<file path="src/rtl/reset_ready_seq_pkg.sv">
// Shared types for the reset-release sequencer: FSM state encoding and counter sizing.
// Imported by the sequencer top; no logic of its own.
package reset_seq_pkg;

   typedef enum logic [2:0] {
      RESET = 3'd0,
      WAIT  = 3'd1,
      INIT  = 3'd2,
      READY = 3'd3,
      ERROR = 3'd4
   } state_t;

   // Counter holds at most max(INIT_CYCLES, TIMEOUT_CYCLES)-1; keep at least one bit.
   function automatic int cnt_width(input int init_cycles, input int timeout_cycles);
      int m;
      m = (init_cycles > timeout_cycles) ? init_cycles : timeout_cycles;
      return (m <= 2) ? 1 : $clog2(m);
   endfunction

endpackage

</file>
<file path="src/rtl/reset_ready_seq_if.sv">
// Reset/ready handshake bundle between the sequencer (master) and the downstream datapath (slave).
// Pure wiring; no storage.
interface reset_ready_seq_if;

   logic rst_sync_n;
   logic init_req;
   logic ready;
   logic init_err;
   logic soft_rst;
   logic init_ack;

   modport master (
      output rst_sync_n,
      output init_req,
      output ready,
      output init_err,
      input  soft_rst,
      input  init_ack
   );

   modport slave (
      input  rst_sync_n,
      input  init_req,
      input  ready,
      input  init_err,
      output soft_rst,
      output init_ack
   );

endinterface

</file>
<file path="src/rtl/reset_ready_seq_sync.sv">
// Async-assert / sync-deassert reset synchroniser; release visible SYNC_STAGES edges after rst_n rises.
// No backpressure; assertion is immediate and clockless.
module reset_sync #(
   parameter int SYNC_STAGES = 2
) (
   input  logic clk,
   input  logic rst_n,
   output logic rst_sync_n
);

   logic [SYNC_STAGES-1:0] chain;

   always_ff @(posedge clk or negedge rst_n) begin
      if (!rst_n) begin
         chain <= '0;
      end else begin
         chain <= {chain[SYNC_STAGES-2:0], 1'b1};
      end
   end

   assign rst_sync_n = chain[SYNC_STAGES-1];

endmodule

</file>
<file path="src/rtl/reset_ready_seq.sv">
// Reset-release sequencer: sync reset release, settle, req/ack init handshake, then ready; ready at P(SYNC+INIT+2+ack wait).
// init_req is held until init_ack or timeout; soft_rst restarts from the settle phase.
module reset_ready_seq
   import reset_seq_pkg::*;
#(
   parameter int SYNC_STAGES    = 2,
   parameter int INIT_CYCLES    = 1,
   parameter int TIMEOUT_CYCLES = 8
) (
   input  logic                clk,
   input  logic                rst_n,
   reset_ready_seq_if.master   bus
);

   localparam int            CW        = cnt_width(INIT_CYCLES, TIMEOUT_CYCLES);
   localparam logic [CW-1:0] WAIT_LOAD = CW'(INIT_CYCLES - 1);
   localparam logic [CW-1:0] TO_LAST   = CW'(TIMEOUT_CYCLES - 1);
   localparam logic [CW-1:0] CNT_ONE   = CW'(1);

   state_t          state_q, state_d;
   logic [CW-1:0]   cnt_q, cnt_d;
   logic            rst_sync_n;
   logic            init_req_q;
   logic            ready_q;
   logic            init_err_q;

   reset_sync #(
      .SYNC_STAGES (SYNC_STAGES)
   ) u_reset_sync (
      .clk        (clk),
      .rst_n      (rst_n),
      .rst_sync_n (rst_sync_n)
   );

   // soft_rst outranks ack and timeout; RESET only waits for the synchronised release.
   always_comb begin
      state_d = state_q;
      cnt_d   = cnt_q;
      if (state_q != RESET && bus.soft_rst) begin
         state_d = WAIT;
         cnt_d   = WAIT_LOAD;
      end else begin
         case (state_q)
            RESET: begin
               if (rst_sync_n) begin
                  state_d = WAIT;
                  cnt_d   = WAIT_LOAD;
               end
            end
            WAIT: begin
               if (cnt_q == '0) begin
                  state_d = INIT;
                  cnt_d   = '0;
               end else begin
                  cnt_d = cnt_q - CNT_ONE;
               end
            end
            INIT: begin
               if (bus.init_ack) begin
                  state_d = READY;
                  cnt_d   = '0;
               end else if (cnt_q == TO_LAST) begin
                  state_d = ERROR;
                  cnt_d   = '0;
               end else begin
                  cnt_d = cnt_q + CNT_ONE;
               end
            end
            READY: begin
               state_d = READY;
            end
            ERROR: begin
               state_d = ERROR;
            end
            default: begin
               state_d = RESET;
               cnt_d   = '0;
            end
         endcase
      end
   end

   // Outputs are decoded from the next state into their own flops so they never glitch.
   always_ff @(posedge clk or negedge rst_n) begin
      if (!rst_n) begin
         state_q    <= RESET;
         cnt_q      <= '0;
         init_req_q <= 1'b0;
         ready_q    <= 1'b0;
         init_err_q <= 1'b0;
      end else begin
         state_q    <= state_d;
         cnt_q      <= cnt_d;
         init_req_q <= (state_d == INIT);
         ready_q    <= (state_d == READY);
         init_err_q <= (state_d == ERROR);
      end
   end

   assign bus.rst_sync_n = rst_sync_n;
   assign bus.init_req   = init_req_q;
   assign bus.ready      = ready_q;
   assign bus.init_err   = init_err_q;

endmodule
</file>
<file path="src/flat_wrapper.sv">
// flat-port wrapper written by rule: the top's interface ports become plain ports
module reset_ready_seq_flat import reset_seq_pkg::*;
#(
   parameter int SYNC_STAGES    = 2,
   parameter int INIT_CYCLES    = 1,
   parameter int TIMEOUT_CYCLES = 8
)
  (clk, rst_n, bus_rst_sync_n, bus_init_req, bus_ready, bus_init_err, bus_soft_rst, bus_init_ack);
  reset_ready_seq_if bus_i ();
  input  logic clk;
  input  logic rst_n;
  output wire logic [$bits(bus_i.rst_sync_n)-1:0] bus_rst_sync_n;
  output wire logic [$bits(bus_i.init_req)-1:0] bus_init_req;
  output wire logic [$bits(bus_i.ready)-1:0] bus_ready;
  output wire logic [$bits(bus_i.init_err)-1:0] bus_init_err;
  input wire logic [$bits(bus_i.soft_rst)-1:0] bus_soft_rst;
  input wire logic [$bits(bus_i.init_ack)-1:0] bus_init_ack;
  assign bus_rst_sync_n = bus_i.rst_sync_n;
  assign bus_init_req = bus_i.init_req;
  assign bus_ready = bus_i.ready;
  assign bus_init_err = bus_i.init_err;
  assign bus_i.soft_rst = bus_soft_rst;
  assign bus_i.init_ack = bus_init_ack;
  reset_ready_seq #(.SYNC_STAGES(SYNC_STAGES), .INIT_CYCLES(INIT_CYCLES), .TIMEOUT_CYCLES(TIMEOUT_CYCLES)) u_core (.clk(clk), .rst_n(rst_n), .bus(bus_i));
endmodule
</file>
<file path="config.mk">
export PLATFORM = ihp-sg13g2
export DESIGN_NAME = reset_ready_seq_flat
export DESIGN_NICKNAME = d
export VERILOG_FILES = /design/src/rtl/reset_ready_seq_pkg.sv /design/src/rtl/reset_ready_seq_if.sv /design/src/rtl/reset_ready_seq_sync.sv /design/src/rtl/reset_ready_seq.sv /design/src/flat_wrapper.sv
export SDC_FILE = /design/constraint.sdc
export NUM_CORES = 1
export LEC_CHECK = 0
export BUFFER_PORTS_ARGS = -buffer_cell sg13g2_buf_2
export CAP_MARGIN = 15
export CORE_AREA = 18 18 81 84
export DETAILED_ROUTE_END_ITERATION = 7
export DIE_AREA = 0 0 99 102
export GPL_ROUTABILITY_DRIVEN = 0
export PLACE_DENSITY = 0.54
export SLEW_MARGIN = 20
export SYNTH_ARGS = -nofsm -noshare
export SYNTH_HDL_FRONTEND = slang
export SYNTH_SLANG_ARGS = --single-unit
</file>
<file path="constraint.sdc">
create_clock -name clk -period 1.2 [get_ports clk]
set_input_delay 0.18 -clock clk [delete_from_list [all_inputs] [get_ports clk]]
set_output_delay 0.18 -clock clk [all_outputs]
set_load 0.02 [all_outputs]
</file>
Yosys cells after proc, flatten, opt, wreduce, memory -nomap -nowiden
Index checks and enable logic that the tools add are counted.

cells by class
  bitwise logic cells = 0
  divide/modulo/power cells = 0
  add/sub/neg operators = 2
  eq/ne operators = 10
  reductions and logical operators = 6
  multiplexer cells = 12
  shift-type cells = 0
  magnitude comparators = 0
  $mul = 0

operators with widths
  cell                                                                   count
  3-bit two-way mux                                                      10
  3-bit case mux with 5 select lines                                     1
  3-bit by 2-bit equality test with 1-bit output, second input constant  4
  3-bit case mux with 4 select lines                                     1
  3-bit equality test, second input constant                             3
  3-bit logical NOT                                                      2
  3-bit by 1-bit adder with 3-bit output, second input constant          1
  3-bit by 1-bit equality test with 1-bit output, second input constant  1
  3-bit by 2-bit != test with 1-bit output, second input constant        1
  3-bit nonzero test                                                     1
  3-bit by 1-bit subtractor with 3-bit output, second input constant     1
  2-bit by 1-bit != test with 1-bit output, second input constant        1
  2-bit AND reduction                                                    1
  2-bit OR reduction                                                     1
  1-bit logical AND                                                      1

word-level totals
  bits in read-only memories = 0
  bits in latches = 0
  input bits = 4
  output and inout bits = 4
  flip-flop bits (word level) = 11
  memories kept = 0
  memory bits (writable) = 0

Depth between registers and ports, before layout
  depth after elaboration = 6
  mapped depth = 6

Hierarchy
From an unflattened synthesis, not the netlist that was laid out.

second synthesis, totals
  cell total of the unflattened synthesis = 77
  area total of the unflattened synthesis = 1,204.8 um^2

by module, submodules not included
  module           seq. area each (um^2)  cells each  area an instance (um^2)  instances
  reset_ready_seq  391.9                  74          1,099.5                  1
  reset_sync       98.0                   3           105.2                    1

Worst setup path after synthesis
Ideal clock, no wire load.

  path kind = register -> register
  start = register u_core.state_q[2]
  end = register u_core.cnt_q[2]
  library setup time = 0.122 ns
  path slack = 0.224 ns
  data required time = 1.078 ns
  buffers on the path = 1
  arrival time = 0.854 ns
  stages on the path, launching flop included = 7
  cell sequence = dfrbpq_1 buf_16 nand2b_2 a21oi_2 o21ai_1 nand4_1 nand3_1

between the ends
  longest elaborated chain between the ends = 4
  elaborated cells on any way between the ends = 13
  classes of those cells = eq/ne: 6; mux: 2; reduce/logical: 5

ends and longest elaborated chain
  item                                                                          RTL line               RTL
  from (decl)                                                                   reset_ready_seq.sv:20  state_t state_q, state_d;
  from (signal assigned)                                                        reset_ready_seq.sv:92  state_q <= state_d;
  3-bit by 2-bit equality test with 1-bit output, or another cell as far along  reset_ready_seq.sv:43  case (state_q)
  2-bit OR reduction (no source line) or 1-bit logical AND (tied branches)      n/a
  3-bit case mux with 4 select lines, or another cell as far along              reset_ready_seq.sv:43
  3-bit two-way mux or 2-bit AND reduction (tied branches)                      n/a
  to (signal assigned)                                                          reset_ready_seq.sv:93  cnt_q <= cnt_d;
  to (decl)                                                                     reset_ready_seq.sv:21  logic [CW-1:0] cnt_q, cnt_d;

Parallel ways exist; a longest one is shown, timed or not.
A chain may end at the register's enable or synchronous reset.

Worst setup path in the final report
  start = register u_core.state_q[0]
  end = register u_core.cnt_q[2]

Same word-level chain as after synthesis.

==> out/results.tsv <==
metric	value	unit
Post-CTS Setup Bufs	0	
actual slew at the worst max-slew pin	200	ps
initial antenna violation count	0	
XOR/XNOR share of the synthesized area	0	%
Cells after Synth	67	
clock power share	13.1	%
clk root buf	buf_2	
R2R Path End	u_core.cnt_q[2]	
cell area after layout	0.00114	mm^2
internal power	0.648	mW
CP arrival	1050	ps
proportion of layout cells with a drive suffix above 1	21.5	%
total I/O pin count	8	
crit path from	u_core.state_q[0]	
status	complete, no violations	
H-tree levels	1	
number of global-route vias before repair	451	
CTS sink cnt	10	
crit path max fanout	7	
Synth warnings	1	
RSZ-0062 raised after global routing	false	
Hold Slack	195	ps
clk_skew	2.73	ps
die area	0.0101	mm^2
hold depth	0	
Synth Area per Inst	16.3	um^2
Worst Setup Path Type	register to register	
Die W	99	um
Rows	17	
commonest non-fill, non-tap cells in the layout	buf_2, dfrbpq_1, o21ai_1	
Die H	102	um
largest family of logic cells by synthesized area	simple AND/OR/NAND/NOR gates	
clk slew on worst S/H paths	50	ps
Simple-Gate Fraction of Synth Area	31.3	%
CTS Buf Count	3	
Skew-Pair Late Insertion Delay	150	ps
fin worst setup slack	184	ps
mux cell area share after synthesis	3.49	%
Reg power frac	63.3	%
Detailed Routing Iterations Pass 1	4	
Max Fclk	0.985	GHz
crit path time final	1020	ps
tap cells	0	
pwr dens	746	mW/mm^2
post-placement cell count	76	
r2r setup slk	180	ps
Post-CTS Hold Buffers	0	
Compound-Gate Fraction of Synth Area	12.8	%
Sw Share	23.8	%
via count	488	
Initial Util	27.2	%
switching pwr	0.203	mW
Routed Antenna Nets	0	
Combinational Power Share	23.6	%
Slew HR	92.0	%
NumNets Final	85	
CTS tree	done	
Setup TNS	0	ps
crit path capture type	register	
period utilization	84.6	%
Critical Path RT	1230	ps
wire per inst	20.6	um
CTS-repair resized insts	0	
HPWL after DPL	1.26	mm
DR vias/cell	6.18	
Post-Route WL	1.63	mm
Max Cap Viol	0	
Synth Cell Area	0.00109	mm^2
CTS max path bufs	2	
max-fanout violation count	0	
VDD IR-drop max	0.00424	V
pre-CTS WS	201	ps
endpoints failing hold	0	
ANT cells	0	
placed inst area	0.00111	mm^2
FF+latch count, synth	10	
LEAKAGE	184	nW
total grt overflow	0	
fin. max-slew vios	0	
worst r2r src	u_core.state_q[0]	
type of element launching the critical path	register	
global-route wire length before repair	2.74	mm
initial DRC count	64	
Hold Crit Class	register to register	
core area	0.00401	mm^2
pin count of the biggest net entering global routing	9	
Finish-stage setup viols	0	
hold path startpoint	u_core.u_reset_sync.chain[0]	
# fillers	273	
Synth Flop Type	dfrbpq_1	
Syn Nets	71	
port bufs	7	
Seq/Total Area, Yosys	44.9	%
area delta synth->final	4.66	%
Yosys cell types	26	
Residual DRC	0	
R2R cell count	6	
Final Non-Filler Cells	79	
Hold Path End	u_core.u_reset_sync.chain[1]	
GRT Overall Usage	2.46	%
==> synth_stat cells, drive strengths merged (2+ instances only) <==
master   n  area [um^2]
nand2b   4         41.7
and2     4         36.3
o21ai    9         81.6
dfrbpq  10          490
nand2    6         43.5
mux2     2         38.1
nor3     7         70.8
buf      2         68.9
nor2     6         47.2
nor2b    4         43.5
nand3    2         18.1
or2      2         18.1
a21oi    3         32.7
==> worst max path at each step <==
stage,cells past startpoint,endpoint,slack (ps)
floorplan,6,u_core.cnt_q[2],220
finish,6,u_core.cnt_q[2],180
detailed placement,6,u_core.cnt_q[2],200
global route,6,u_core.cnt_q[1],30
global placement,6,u_core.cnt_q[2],160
CTS,6,u_core.cnt_q[2],190
==> metrics by stage <==
step | power (mW) | util (%)
after floorplan | 0.703 | -
after global placement | 0.750 | 27.8
after detailed placement | 0.745 | 27.8
after CTS | 0.857 | 28.5
after global routing | 0.899 | 28.5
final | 0.851 | 28.5
==> cell type report <==
cell class                      count  area (um^2)  share of cell area (%)
Sequential cell                    10          490                    42.9
Inverter                            1         5.44                   0.477
Multi-Input combinational cell     53          519                    45.5
Tie cell                            1         7.26                   0.636
Timing Repair Buffer               11         92.5                    8.11
Clock buffer                        3         27.2                    2.38
==> critical path, cell delays in order, from the launching register on <==
cell and delay (ps):
dfrbpq_1 240, buf_1 130, nor2_1 100, nand3_1 100
o21ai_1 110, nand4_1 150, nand3_1 70
==> power groups by stage <==
stage                     logic, mW  registers (mW)  clock network [mW]
final                         0.201           0.538               0.112
after global routing          0.225           0.542               0.133
after CTS                     0.202           0.538               0.117
after detailed placement      0.199           0.546                   0
after global placement        0.205           0.544                   0
after floorplan               0.156           0.547                   0
==> registers in the layout, summed over array words and instances (netlist names) <==
name	count
u_core.bus.ready	1
u_core.u_reset_sync.chain	2
u_core.state_q	3
u_core.bus.init_req	1
u_core.cnt_q	3
==> cell families after synthesis <==
group | count (synthesis)
muxes | 2
DFF | 10
AOI/OAI and AO/OA | 14
buffers and inverters | 3
and+or+nand+nor | 37
other | 1
==> routing by layer <==
layer,track usage (%),vias to the layer above,routed length [um]
Metal5,0,-,0
Metal2,6.77,218,966
Metal4,0,0,5
Metal3,3.42,6,653
Metal1,-,264,-
(Power assumes the default switching activity.)
